`src/rtl/ps2_host_tx.sv`:
```
// PS/2 host-to-device command sender: inhibit, request-to-send, 8 data + parity + stop bits, ACK check.
// All outputs are registered. Line edges reach the FSM after a 2-flop synchronizer plus one edge-detect flop.
module ps2_host_tx #(
  parameter int INHIBIT_CYC = 5000,
  parameter int TIMEOUT_CYC = 750000
) (
  input  logic       clk,
  input  logic       reset,
  input  logic       send,
  input  logic [7:0] tx_data,
  input  logic       ps2_clk_in,
  input  logic       ps2_dat_in,
  output logic       ps2_clk_oe,
  output logic       ps2_dat_oe,
  output logic       busy,
  output logic       done,
  output logic       err
);
  localparam int IW = (INHIBIT_CYC > 1) ? $clog2(INHIBIT_CYC) : 1;

  typedef enum logic [2:0] {
    IDLE, INHIBIT, REQ, XFER, ACK, WAIT_IDLE, FINISH
  } state_t;

  state_t        state_q, state_d;
  logic          clk_s1_q, clk_s1_d, clk_s2_q, clk_s2_d, clk_prev_q, clk_prev_d;
  logic          dat_s1_q, dat_s1_d, dat_s2_q, dat_s2_d;
  logic [7:0]    data_q, data_d;
  logic          par_q, par_d;
  logic          err_flag_q, err_flag_d;
  logic [IW-1:0] inh_cnt_q, inh_cnt_d;
  logic [3:0]    fall_cnt_q, fall_cnt_d;
  logic [19:0]   tmo_cnt_q, tmo_cnt_d, tmo_nxt;
  logic          clk_oe_q, clk_oe_d, dat_oe_q, dat_oe_d;
  logic          busy_q, busy_d, done_q, done_d, err_q, err_d;
  logic          fall, counting, timeout;

  always_comb begin
    clk_s1_d   = ps2_clk_in;
    clk_s2_d   = clk_s1_q;
    clk_prev_d = clk_s2_q;
    dat_s1_d   = ps2_dat_in;
    dat_s2_d   = dat_s1_q;
    fall       = clk_prev_q & ~clk_s2_q;
    counting   = (state_q == REQ) || (state_q == XFER) ||
                 (state_q == ACK) || (state_q == WAIT_IDLE);
    tmo_nxt    = tmo_cnt_q + 20'd1;
    timeout    = counting && !fall && (tmo_nxt == 20'(TIMEOUT_CYC));

    state_d    = state_q;
    data_d     = data_q;
    par_d      = par_q;
    err_flag_d = err_flag_q;
    inh_cnt_d  = inh_cnt_q;
    fall_cnt_d = fall_cnt_q;
    clk_oe_d   = clk_oe_q;
    dat_oe_d   = dat_oe_q;
    busy_d     = busy_q;
    done_d     = 1'b0;
    err_d      = 1'b0;

    case (state_q)
      IDLE: begin
        if (send) begin
          data_d     = tx_data;
          par_d      = ~^tx_data;
          err_flag_d = 1'b0;
          busy_d     = 1'b1;
          clk_oe_d   = 1'b1;
          dat_oe_d   = 1'b0;
          inh_cnt_d  = '0;
          state_d    = INHIBIT;
        end
      end
      INHIBIT: begin
        inh_cnt_d = inh_cnt_q + IW'(1);
        if (inh_cnt_q == IW'(INHIBIT_CYC - 1)) begin
          dat_oe_d = 1'b1;
          state_d  = REQ;
        end
      end
      REQ: begin
        // Start bit stays driven (dat_oe=1) while the clock is handed to the device.
        clk_oe_d   = 1'b0;
        fall_cnt_d = '0;
        state_d    = XFER;
      end
      XFER: begin
        if (fall) begin
          fall_cnt_d = fall_cnt_q + 4'd1;
          case (fall_cnt_q)
            4'd8:    dat_oe_d = ~par_q;
            4'd9: begin
              dat_oe_d = 1'b0;
              state_d  = ACK;
            end
            default: dat_oe_d = ~data_q[fall_cnt_q[2:0]];
          endcase
        end
      end
      ACK: begin
        if (fall) begin
          err_flag_d = err_flag_q | dat_s2_q;
          state_d    = WAIT_IDLE;
        end
      end
      WAIT_IDLE: begin
        if (clk_s2_q && dat_s2_q) begin
          done_d  = 1'b1;
          err_d   = err_flag_q;
          busy_d  = 1'b0;
          state_d = FINISH;
        end
      end
      FINISH: state_d = IDLE;
      default: begin
        clk_oe_d = 1'b0;
        dat_oe_d = 1'b0;
        busy_d   = 1'b0;
        state_d  = IDLE;
      end
    endcase

    if (timeout) begin
      clk_oe_d   = 1'b0;
      dat_oe_d   = 1'b0;
      err_flag_d = 1'b1;
      done_d     = 1'b1;
      err_d      = 1'b1;
      busy_d     = 1'b0;
      state_d    = FINISH;
    end

    // Restart the timeout window on every device edge and on every state change.
    if (!counting || fall || (state_d != state_q)) tmo_cnt_d = '0;
    else                                           tmo_cnt_d = tmo_nxt;
  end

  always_ff @(posedge clk or negedge reset) begin
    if (!reset) begin
      state_q    <= IDLE;
      clk_s1_q   <= 1'b1;
      clk_s2_q   <= 1'b1;
      clk_prev_q <= 1'b1;
      dat_s1_q   <= 1'b1;
      dat_s2_q   <= 1'b1;
      data_q     <= '0;
      par_q      <= 1'b0;
      err_flag_q <= 1'b0;
      inh_cnt_q  <= '0;
      fall_cnt_q <= '0;
      tmo_cnt_q  <= '0;
      clk_oe_q   <= 1'b0;
      dat_oe_q   <= 1'b0;
      busy_q     <= 1'b0;
      done_q     <= 1'b0;
      err_q      <= 1'b0;
    end else begin
      state_q    <= state_d;
      clk_s1_q   <= clk_s1_d;
      clk_s2_q   <= clk_s2_d;
      clk_prev_q <= clk_prev_d;
      dat_s1_q   <= dat_s1_d;
      dat_s2_q   <= dat_s2_d;
      data_q     <= data_d;
      par_q      <= par_d;
      err_flag_q <= err_flag_d;
      inh_cnt_q  <= inh_cnt_d;
      fall_cnt_q <= fall_cnt_d;
      tmo_cnt_q  <= tmo_cnt_d;
      clk_oe_q   <= clk_oe_d;
      dat_oe_q   <= dat_oe_d;
      busy_q     <= busy_d;
      done_q     <= done_d;
      err_q      <= err_d;
    end
  end

  assign ps2_clk_oe = clk_oe_q;
  assign ps2_dat_oe = dat_oe_q;
  assign busy       = busy_q;
  assign done       = done_q;
  assign err        = err_q;

endmodule

```
`config.mk`:
```
export PLATFORM = ihp-sg13g2
export DESIGN_NAME = ps2_host_tx
export DESIGN_NICKNAME = d
export VERILOG_FILES = /design/src/rtl/ps2_host_tx.sv
export SDC_FILE = /design/constraint.sdc
export NUM_CORES = 1
export LEC_CHECK = 0
export ABC_AREA = 1
export BUFFER_PORTS_ARGS = -buffer_cell sg13g2_buf_2
export CELL_PAD_IN_SITES_DETAIL_PLACEMENT = 1
export CELL_PAD_IN_SITES_GLOBAL_PLACEMENT = 1
export CORE_MARGIN = 24
export CORE_UTILIZATION = 45
export CTS_CLUSTER_DIAMETER = 80
export DETAILED_ROUTE_END_ITERATION = 8
export PLACE_DENSITY = 0.74
export SLEW_MARGIN = 15
export SYNTH_ARGS = -nofsm -noshare
export SYNTH_HDL_FRONTEND = slang
export SYNTH_SLANG_ARGS = --single-unit
```
`constraint.sdc`:
```
create_clock -name clk -period 3.2 [get_ports clk]
set_input_delay 0.64 -clock clk [delete_from_list [all_inputs] [get_ports clk]]
set_output_delay 0.64 -clock clk [all_outputs]
set_load 0.05 [all_outputs]
```
==> results of run 1 <==
[kinds of logic after synthesis]
group                     after synthesis  synth area share, %
xor gates and xnor gates               25                6.435
DFF                                    60                52.12
AOI/OAI and AO/OA                      33                5.372
buffers and inverters                  54                6.628
muxes                                   7                2.252
and+or+nand+nor                       159                27.19
[state kept, by name, summed over array words and instances, names as in the netlist, 3 cells and up]
name / flops
data_q: 8
fall_cnt_q: 4
inh_cnt_q: 13
state_q: 3
tmo_cnt_q: 20
[cells in the mapped netlist]
library cell | number | area, um2
sg13g2_dfrbpq_1 | 60 | 2939
sg13g2_nor4_1 | 4 | 43.55
sg13g2_a21oi_1 | 15 | 136.1
sg13g2_nor2b_1 | 5 | 45.36
sg13g2_nand2_2 | 5 | 54.43
sg13g2_mux2_1 | 7 | 127.0
sg13g2_xnor2_1 | 21 | 304.8
sg13g2_nor2_1 | 40 | 290.3
sg13g2_nand2_1 | 37 | 268.5
sg13g2_nor3_1 | 11 | 99.79
sg13g2_nand2b_1 | 4 | 36.29
sg13g2_nand2b_2 | 1 | 14.52
sg13g2_a22oi_1 | 2 | 21.70
sg13g2_nor3_2 | 24 | 391.9
sg13g2_xor2_1 | 4 | 58.06
sg13g2_inv_1 | 46 | 250.4
sg13g2_nor2b_2 | 1 | 12.70
sg13g2_nand3b_1 | 2 | 25.40
sg13g2_nor2_2 | 2 | 21.77
sg13g2_nand4_1 | 11 | 119.8
sg13g2_o21ai_1 | 16 | 145.2
sg13g2_nand3_1 | 12 | 108.9
sg13g2_buf_8 | 4 | 94.35
sg13g2_buf_1 | 4 | 29.03
[metrics by stage]
| stage | area [um2] | util (%) | total power [mW] | setup slack [ps] |
|---|---|---|---|---|
| after floorplan | 5639 | - | 1.305 | 1357 |
| after global placement | 5793 | 48.94 | 1.361 | 805.2 |
| after detailed placement | 5793 | 48.94 | 1.368 | 671.7 |
| after CTS | 6207 | 52.44 | 1.968 | 637.6 |
| after global routing | 6207 | 52.44 | 2.036 | 385.5 |
| final | 6207 | 52.44 | 1.952 | 685.1 |
[layout by cell type, fill, tap and decap left out, types with 12 or more instances in the layout]
cell type         n
sg13g2_nor2_1    40
sg13g2_buf_2     17
sg13g2_a21oi_1   15
sg13g2_buf_8     16
sg13g2_inv_1     50
sg13g2_buf_1     17
sg13g2_xnor2_1   21
sg13g2_nand2_1   37
sg13g2_o21ai_1   16
sg13g2_nor3_2    24
sg13g2_nand3_1   12
sg13g2_dfrbpq_1  60
[routing by layer]
layer / vias up / routed length [um] / GRT usage (%)
Metal1: 1242 / - / -
Metal3: 20 / 4350 / 8.830
Metal4: 0 / 83 / 0
Metal5: - / 0 / 0
Metal2: 1070 / 5111 / 13.73
[critical path, delay by kind of cell (launching register included)]
family / cells / cell delay, ps
buffers and inverters: 3 / 450
and+or+nand+nor: 12 / 1530
DFF: 1 / 220
xor gates and xnor gates: 1 / 170
[power groups by stage]
stage	registers (mW)	clock network (mW)	logic (mW)
after floorplan	1.21	0	0.0969
after global placement	1.20	0	0.164
after detailed placement	1.20	0	0.169
after CTS	1.19	0.608	0.170
after global routing	1.20	0.647	0.190
final	1.19	0.597	0.167
[area by class of cell]
type,instances,area (um2),share of cell area (%)
clock buffers,17,391.9,6.314
clock inverters,4,21.77,0.3508
inverters,46,250.4,4.034
multi-input cells,224,2326,37.47
flip-flops and latches,60,2939,47.35
repair buffers,34,277.6,4.472
[worst max-delay path by stage]
stage	from	to	slack, ps	cells after the start
6_report	tmo_cnt_q[0]$_DFF_PN0_	tmo_cnt_q[13]$_DFF_PN0_	690	16
5_1_grt	tmo_cnt_q[0]$_DFF_PN0_	tmo_cnt_q[7]$_DFF_PN0_	390	16
4_1_cts	tmo_cnt_q[0]$_DFF_PN0_	tmo_cnt_q[12]$_DFF_PN0_	640	16
3_5_place_dp	tmo_cnt_q[0]$_DFF_PN0_	tmo_cnt_q[4]$_DFF_PN0_	670	16
3_3_place_gp	tmo_cnt_q[0]$_DFF_PN0_	tmo_cnt_q[11]$_DFF_PN0_	810	16
2_1_floorplan	tmo_cnt_q[0]$_DFF_PN0_	tmo_cnt_q[7]$_DFF_PN0_	1360	15
==> impl_metrics.ini, run 1 <==
[outcome]
status = finished, violations left
failed_checks = max-fanout violations

[clock_tree]
clock-sinks = 60
skew_pair_late_insertion_delay_ps = 330
clk_path_buf_depth = 2
ctsRootBufferMaster = sg13g2_buf_4
clock_slew_at_the_register_clock_pins_of_the_worst_setup_and_hold_paths_ps = 30
number_of_h_tree_levels = 4
post_cts_resized = 0
cts-buffers-inserted = 17
tritoncts = done
cts_setup_buffers = 0
hold_buf_cts = 0

[sta]
number_of_max_fanout_violations_in_the_final_report = 1
timing.fmax_ghz = 0.3976
rsz0062_at_grt = false
worst_clock_skew_ps = 5.870
worst_pin_slew_ps = 337.4
hold_slack_ps = 195.6
fin_crit_sh_pct = 78.59
report.final.setup_viol = 0
final_max_slew_viols = 0
report.final.hold_viol_count = 0
finalSetupTns_ps = 0
post_route_minimum_period_ps = 2515
max-slew-margin-rel_pct = 86.55

[global_route]
grt_pass1_wl_um = 16130
vias_in_the_first_global_route = 2584
grt_overflow_total = 0
antenna_found_initial = 0
grt_max_degree = 17
total_track_usage_pct = 5.509

[critical_path]
regToRegStartpoint = tmo_cnt_q[0]$_DFF_PN0_
r2r-end = tmo_cnt_q[13]$_DFF_PN0_
cp_max_fo = 8
slowest_stage = sg13g2_nand4_1
r2r_slack_ps = 690
worst_r2r_path_depth = 16
cp.arrival_ps = 2710
stage_delay_of_the_slowest_cell_on_the_critical_path_ps = 280
worstPathCellList = nand2_2, nor3_2, nand4_1, nor3_2, nand4_1, xnor2_1, inv_1, nor2_1, nand2_2, buf_1, nand2_1, nand2_1, nand2_1, nand2_2, buf_1, nor3_2
timing.critical_path.to_type = flip-flop
worst-endpoint-required_ps = 3390
timing.setup.critical_path_class = reg2reg
startpoint_type = flip-flop

[floorplan]
fp.coreArea_um2 = 11840
die_y_um = 159.9
io_pins = 18
nWellTaps = 0
floorplan.die.width_um = 159.9
fp-row-count = 28
die_area_um2 = 25580
start_util_pct = 47.64

[placement]
dp.cells = 364
post-dp-hpwl_um = 7134
port_bufs = 17
place.gp.congestion = 0.4729

[hold_path]
worstHoldEndpoint = dat_s2_q$_DFF_PN1_
holdCritStartpoint = dat_s1_q$_DFF_PN1_
hold-path-cell-count = 0
min_path_type = reg2reg

[synthesis]
mappedNetlistNets = 351
number_of_instances_in_the_synthesized_netlist = 338
yosys_register_bits = 60
synthDistinctLibCells = 24
synth.yosys.seq_area_share_pct = 52.12
yosys_warns = 1
syn-cell-area_um2 = 5639
synth.avg_cell_area_um2 = 16.68

[finish]
layoutNonFillerInstCount = 385
fillCellCount = 787
insertedDiodeCount = 0
flow.area_growth_from_synthesis_pct = 10.07
share_of_layout_cells_above_drive_strength_1_pct = 17.40
finalNetCount = 396

[pwr]
static-leakage-power_nw = 346.2
power.density_nw_per_um2 = 314.4
vdd.ir_drop.worst_uv = 2487
sw_ratio_pct = 18.06
p_comb_share_pct = 8.6
sequentialPowerShare_pct = 60.9
power.internal_mw = 1.599
proportion_of_power_drawn_by_the_clock_network_pct = 30.6
net-switching-power_uw = 352.5

[detailed_routing]
postRouteAntennaNets = 0
first_iter_violations = 89
routedWlPerCell_um = 24.79
firstDrtPassIters = 4
drcViolationCount = 0
postRouteWirelength_um = 9545
viasPerCell = 6.057
vias = 2332

[job]
maxCapViolCount = 0
(Power assumes the default switching activity.)
==> inputs of run 2 (changes only) <==
==> constraint.sdc (replaced) <==
create_clock -name clk -period 2.4 [get_ports clk]
set_input_delay 0.48 -clock clk [delete_from_list [all_inputs] [get_ports clk]]
set_output_delay 0.48 -clock clk [all_outputs]
set_load 0.05 [all_outputs]
==> impl_metrics.ini, run 2 (synthesized netlist as in run 1, its figures left out) <==
[outcome]
status = finished, violations left
failed_checks = max-fanout violations

[floorplan]
die_y_um = 159.9
die_area_um2 = 25580
start_util_pct = 47.64
fp.coreArea_um2 = 11840
io_pins = 18
fp-row-count = 28
floorplan.die.width_um = 159.9
nWellTaps = 0

[clock_tree]
clock-sinks = 60
clk_path_buf_depth = 2
cts-buffers-inserted = 17
tritoncts = done
ctsRootBufferMaster = sg13g2_buf_4
number_of_h_tree_levels = 4
clock_slew_at_the_register_clock_pins_of_the_worst_setup_and_hold_paths_ps = 30
skew_pair_late_insertion_delay_ps = 340
hold_buf_cts = 0

[sta]
max-slew-margin-rel_pct = 87.32
report.final.hold_viol_count = 0
worst_clock_skew_ps = 7.805
post_route_minimum_period_ps = 2207
number_of_max_fanout_violations_in_the_final_report = 1
fin_crit_sh_pct = 91.97
final_max_slew_viols = 0
report.final.setup_viol = 0
worst_pin_slew_ps = 317.9
post-route-worst-setup-slack_ps = 192.8
timing.fmax_ghz = 0.4531

[global_route]
grt_max_degree = 17
total_track_usage_pct = 5.490
vias_in_the_first_global_route = 2566
grt_overflow_total = 0
antenna_found_initial = 0
grt_pass1_wl_um = 15950

[finish]
reg.largest.list = tmo_cnt_q (20), inh_cnt_q (13), data_q (8)
share_of_layout_cells_above_drive_strength_1_pct = 18.43
layoutNonFillerInstCount = 396
finalNetCount = 407
largest-register = tmo_cnt_q
stdcell_area_um2 = 6309
most_used_cells_in_the_layout_excluding_fill_and_tap_cells = 60 x sg13g2_dfrbpq_1, 50 x sg13g2_inv_1, 40 x sg13g2_nor2_1, 37 x sg13g2_nand2_1, 24 x sg13g2_nor3_2
largest_register_ff_count = 20
insertedDiodeCount = 0
final_common_cell = sg13g2_dfrbpq_1
flow.area_growth_from_synthesis_pct = 11.87

[detailed_routing]
postRouteAntennaNets = 0
viasPerCell = 5.995
routedWlPerCell_um = 24.69
vias = 2374
drcViolationCount = 0
firstDrtPassIters = 4
postRouteWirelength_um = 9776
first_iter_violations = 99

[placement]
post-dp-hpwl_um = 7488
detailedPlace.worstSlack_ps = 69.60
port_bufs = 17
detailed_place.area_um2 = 5828
place.gp.congestion = 0.4735
dp.cells = 368

[critical_path]
worst-endpoint-required_ps = 2600
startpoint_type = flip-flop
cp.arrival_ps = 2410
timing.critical_path.to_type = flip-flop
timing.setup.critical_path_class = reg2reg
cp_max_fo = 8

[pwr]
static-leakage-power_nw = 337.0
power.internal_mw = 2.133
sw_ratio_pct = 18.03
final_power_mw = 2.602
power.density_nw_per_um2 = 412.5
vdd.ir_drop.worst_uv = 6068
proportion_of_power_drawn_by_the_clock_network_pct = 30.4
p_comb_share_pct = 8.6
net-switching-power_uw = 469.2
sequentialPowerShare_pct = 61.0

[job]
maxCapViolCount = 0

[hold_path]
min_path_type = reg2reg
-- run 2: changes by cell type in the layout (fill, tap and decap cells not counted), sizes merged --
cell,change
buf,+11
-- run 2: repair_timing --
item                       in CTS  in global routing
setup endpoints to repair       0                 20
resized for setup               0                  3
setup buffers                   0                  7
-- run 2: layout make-up --
class | count | area, um2
inverters | 46 | 250.4
clock buffers | 17 | 391.9
fillers | 798 | 5528
repair buffers | 45 | 379.2
multi-input cells | 224 | 2326
flip-flops and latches | 60 | 2939
clock inverters | 4 | 21.77
-- run 2: worst paths after layout --
check	from	cells past startpoint	slack [ps]	to
setup / recovery	tmo_cnt_q[0]$_DFF_PN0_	16	190	tmo_cnt_q[9]$_DFF_PN0_
hold / removal	clk_s1_q$_DFF_PN1_	0	190	clk_prev_d$_DFF_PN1_
setup reg to reg	tmo_cnt_q[0]$_DFF_PN0_	16	190	tmo_cnt_q[9]$_DFF_PN0_
hold reg to reg	clk_s1_q$_DFF_PN1_	0	190	clk_prev_d$_DFF_PN1_
max in group asynchronous	reset	4	1380	inh_cnt_q[10]$_DFFE_PN0P_
min in group asynchronous	reset	1	390	tmo_cnt_q[5]$_DFF_PN0_
-- run 2: critical path, stage by stage (launching register included) --
cell and delay (ps):
sg13g2_dfrbpq_1 230, sg13g2_nand2_2 100, sg13g2_nor3_2 120, sg13g2_nand4_1 110, sg13g2_buf_2 120, sg13g2_nor3_2 90, sg13g2_buf_2 130, sg13g2_nand4_1 230
sg13g2_xnor2_1 170, sg13g2_inv_1 80, sg13g2_nor2_1 60, sg13g2_nand2_2 70, sg13g2_nand3_1 100, sg13g2_nand2_1 70, sg13g2_nand2_2 120, sg13g2_buf_2 180
sg13g2_nor3_2 110
-- run 2: per-layer routing --
layer   vias to the layer above  track usage (%)  wire, um
Metal5                        -                0         0
Metal1                     1264                -         -
Metal2                     1098            13.61      5319
Metal4                        0                0        44
Metal3                       12            8.857      4411
-- run 2: power by group through the flow --
stage	Sequential [mW]	Clock, mW	Combinational (mW)
2_1_floorplan	1.61	0	0.129
3_3_place_gp	1.60	0	0.218
3_5_place_dp	1.60	0	0.224
4_1_cts	1.59	0.805	0.227
5_1_grt	1.60	0.848	0.251
6_report	1.59	0.791	0.223
-- run 2: metrics by stage --
stage	util [%]	TNS [ps]	hold WS, ps
final	53.30	0	192.2
after global routing	53.30	-170.6	193.9
after CTS	52.73	0	193.6
after detailed placement	49.23	0	186.0
after global placement	49.23	0	183.7
after floorplan	-	0	183.6
==> inputs of run 3 (changes only) <==
--- a/config.mk
+++ b/config.mk
@@ -14,6 +14,7 @@
 export CTS_CLUSTER_DIAMETER = 80
 export DETAILED_ROUTE_END_ITERATION = 8
 export PLACE_DENSITY = 0.74
+export REMOVE_ABC_BUFFERS = 1
 export SLEW_MARGIN = 15
 export SYNTH_ARGS = -nofsm -noshare
 export SYNTH_HDL_FRONTEND = slang
==> impl_metrics.ini, run 3 (synthesized netlist as in run 1, its figures left out) <==
[outcome]
status = finished, violations left
failed_checks = max-fanout violations

[sta]
post_route_minimum_period_ps = 2190
final_max_slew_viols = 0
worst_clock_skew_ps = 7.979
report.final.setup_viol = 0
number_of_max_fanout_violations_in_the_final_report = 1
max-slew-margin-rel_pct = 89.89
worst_pin_slew_ps = 253.6
timing.fmax_ghz = 0.4565
report.final.hold_viol_count = 0
fin_crit_sh_pct = 91.27

[floorplan]
io_pins = 18
fp.coreArea_um2 = 11840
nWellTaps = 0
floorplan.die.width_um = 159.9
die_y_um = 159.9
die_area_um2 = 25580
start_util_pct = 47.64
fp-row-count = 28

[detailed_routing]
first_iter_violations = 92
postRouteWirelength_um = 9282
viasPerCell = 5.933
postRouteAntennaNets = 0
vias = 2373
drcViolationCount = 0
routedWlPerCell_um = 23.21
firstDrtPassIters = 4

[finish]
final_common_cell = sg13g2_dfrbpq_1
stdcell_area_um2 = 6354
most_used_cells_in_the_layout_excluding_fill_and_tap_cells = 60 x sg13g2_dfrbpq_1, 50 x sg13g2_inv_1, 39 x sg13g2_nor2_1, 37 x sg13g2_nand2_1, 27 x sg13g2_buf_1
finalNetCount = 411
layoutNonFillerInstCount = 400
fillCellCount = 806
share_of_layout_cells_above_drive_strength_1_pct = 18.25
reg.largest.list = tmo_cnt_q (20), inh_cnt_q (13), data_q (8)
largest-register = tmo_cnt_q
insertedDiodeCount = 0
largest_register_ff_count = 20
flow.area_growth_from_synthesis_pct = 12.68

[hold_path]
holdCritStartpoint = dat_s1_q$_DFF_PN1_
worstHoldEndpoint = dat_s2_q$_DFF_PN1_
hold-path-cell-count = 0
min_path_type = reg2reg

[clock_tree]
skew_pair_late_insertion_delay_ps = 330
number_of_h_tree_levels = 4
clock_slew_at_the_register_clock_pins_of_the_worst_setup_and_hold_paths_ps = 30
cts-buffers-inserted = 17
clk_path_buf_depth = 2
hold_buf_cts = 0
ctsRootBufferMaster = sg13g2_buf_4
tritoncts = done
clock-sinks = 60

[critical_path]
slowest_stage = sg13g2_nor3_2
timing.setup.critical_path_class = reg2reg
r2r-end = tmo_cnt_q[6]$_DFF_PN0_
critical_path.top_delay_family = simple AND/OR/NAND/NOR gates
critical_path.n_buffers_inverters = 2
cp.arrival_ps = 2390
timing.critical_path.to_type = flip-flop
r2r_slack_ps = 210
stage_delay_of_the_slowest_cell_on_the_critical_path_ps = 240
worst-endpoint-required_ps = 2600
worst_r2r_path_depth = 16
worstPathCellList = nand2_2, nor3_2, nand4_1, nor3_2, nand4_1, buf_4, nor3_2, nand3_1, nand2_2, nor2_2, nor2b_2, nor2_1, nor2_2, nand2_2, buf_8, nor3_2
regToRegStartpoint = tmo_cnt_q[0]$_DFF_PN0_
critPathMostFrequentCell = sg13g2_nor3_2
startpoint_type = flip-flop
critical_path_depth = 16
cp_max_fo = 8

[global_route]
grt_max_degree = 17
grt_overflow_total = 0
antenna_found_initial = 0
grt_pass1_wl_um = 15470
total_track_usage_pct = 5.226
vias_in_the_first_global_route = 2615

[placement]
port_bufs = 17
detailed_place.area_um2 = 5839
post-dp-hpwl_um = 7043
dp.cells = 367
place.gp.congestion = 0.4656

[job]
maxCapViolCount = 0

[pwr]
power.density_nw_per_um2 = 409.1
static-leakage-power_nw = 333.6
vdd.ir_drop.worst_uv = 4116
[run 3: cell count changes in the layout (fill, tap and decap cells not counted), sizes merged]
cell,previous run,this run
buf,62,66
[run 3: layout make-up]
cell class	instances	area [um2]	area share, %
Clock buffer	17	391.9	6.168
Clock inverter	4	21.77	0.3427
Inverter	46	250.4	3.941
Multi-Input combinational cell	224	2330	36.66
Sequential cell	60	2939	46.26
Timing Repair Buffer	49	420.9	6.625
[run 3: worst max-delay path by stage]
stage,slack [ps],to,start
floorplan,400,tmo_cnt_q[0]$_DFF_PN0_,tmo_cnt_q[0]$_DFF_PN0_
global placement,180,tmo_cnt_q[10]$_DFF_PN0_,tmo_cnt_q[0]$_DFF_PN0_
detailed placement,120,tmo_cnt_q[6]$_DFF_PN0_,tmo_cnt_q[0]$_DFF_PN0_
CTS,100,tmo_cnt_q[6]$_DFF_PN0_,tmo_cnt_q[0]$_DFF_PN0_
global route,-30,tmo_cnt_q[18]$_DFF_PN0_,tmo_cnt_q[0]$_DFF_PN0_
finish,210,tmo_cnt_q[6]$_DFF_PN0_,tmo_cnt_q[0]$_DFF_PN0_
[run 3: per-layer routing]
| metal | wire length, um | vias up | global-route usage [%] |
|---|---|---|---|
| Metal4 | 104 | 0 | 0 |
| Metal3 | 3977 | 19 | 8.249 |
| Metal1 | - | 1275 | - |
| Metal5 | 0 | - | 0 |
| Metal2 | 5200 | 1079 | 13.19 |
[run 3: power by group]
part	total (mW)	switching [mW]	internal [mW]
Sequential	1.59	0.0549	1.53
Clock	0.791	0.285	0.506
Combinational	0.222	0.126	0.0956
Total	2.60	0.466	2.13
[run 3: worst reg2reg max path: stages (launching register included)]
cell             delay, ps
sg13g2_dfrbpq_1        220
sg13g2_nand2_2          90
sg13g2_nor3_2          100
sg13g2_nand4_1         200
sg13g2_nor3_2          240
sg13g2_nand4_1         170
sg13g2_buf_4           120
sg13g2_nor3_2          110
sg13g2_nand3_1         170
sg13g2_nand2_2          90
sg13g2_nor2_2           70
sg13g2_nor2b_2          60
sg13g2_nor2_1           50
sg13g2_nor2_2           50
sg13g2_nand2_2         120
sg13g2_buf_8           130
sg13g2_nor3_2           70
[run 3: what timing repair did]
action | in CTS | in global routing
setup buffers | 0 | 12
setup endpoints to repair | 0 | 17
gates resized for setup | 0 | 3
[run 3: through the flow]
stage	util (%)	total power [mW]	hold slack [ps]	TNS [ps]	setup WS (ps)
floorplan	-	1.739	183.6	0	398.5
detailed placement	49.33	1.824	193.0	0	123.1
global placement	49.33	1.813	185.4	0	181.9
finish	53.68	2.599	197.9	0	209.6
global route	53.68	2.711	205.1	-136.0	-32.08
CTS	52.82	2.624	201.7	0	96.17
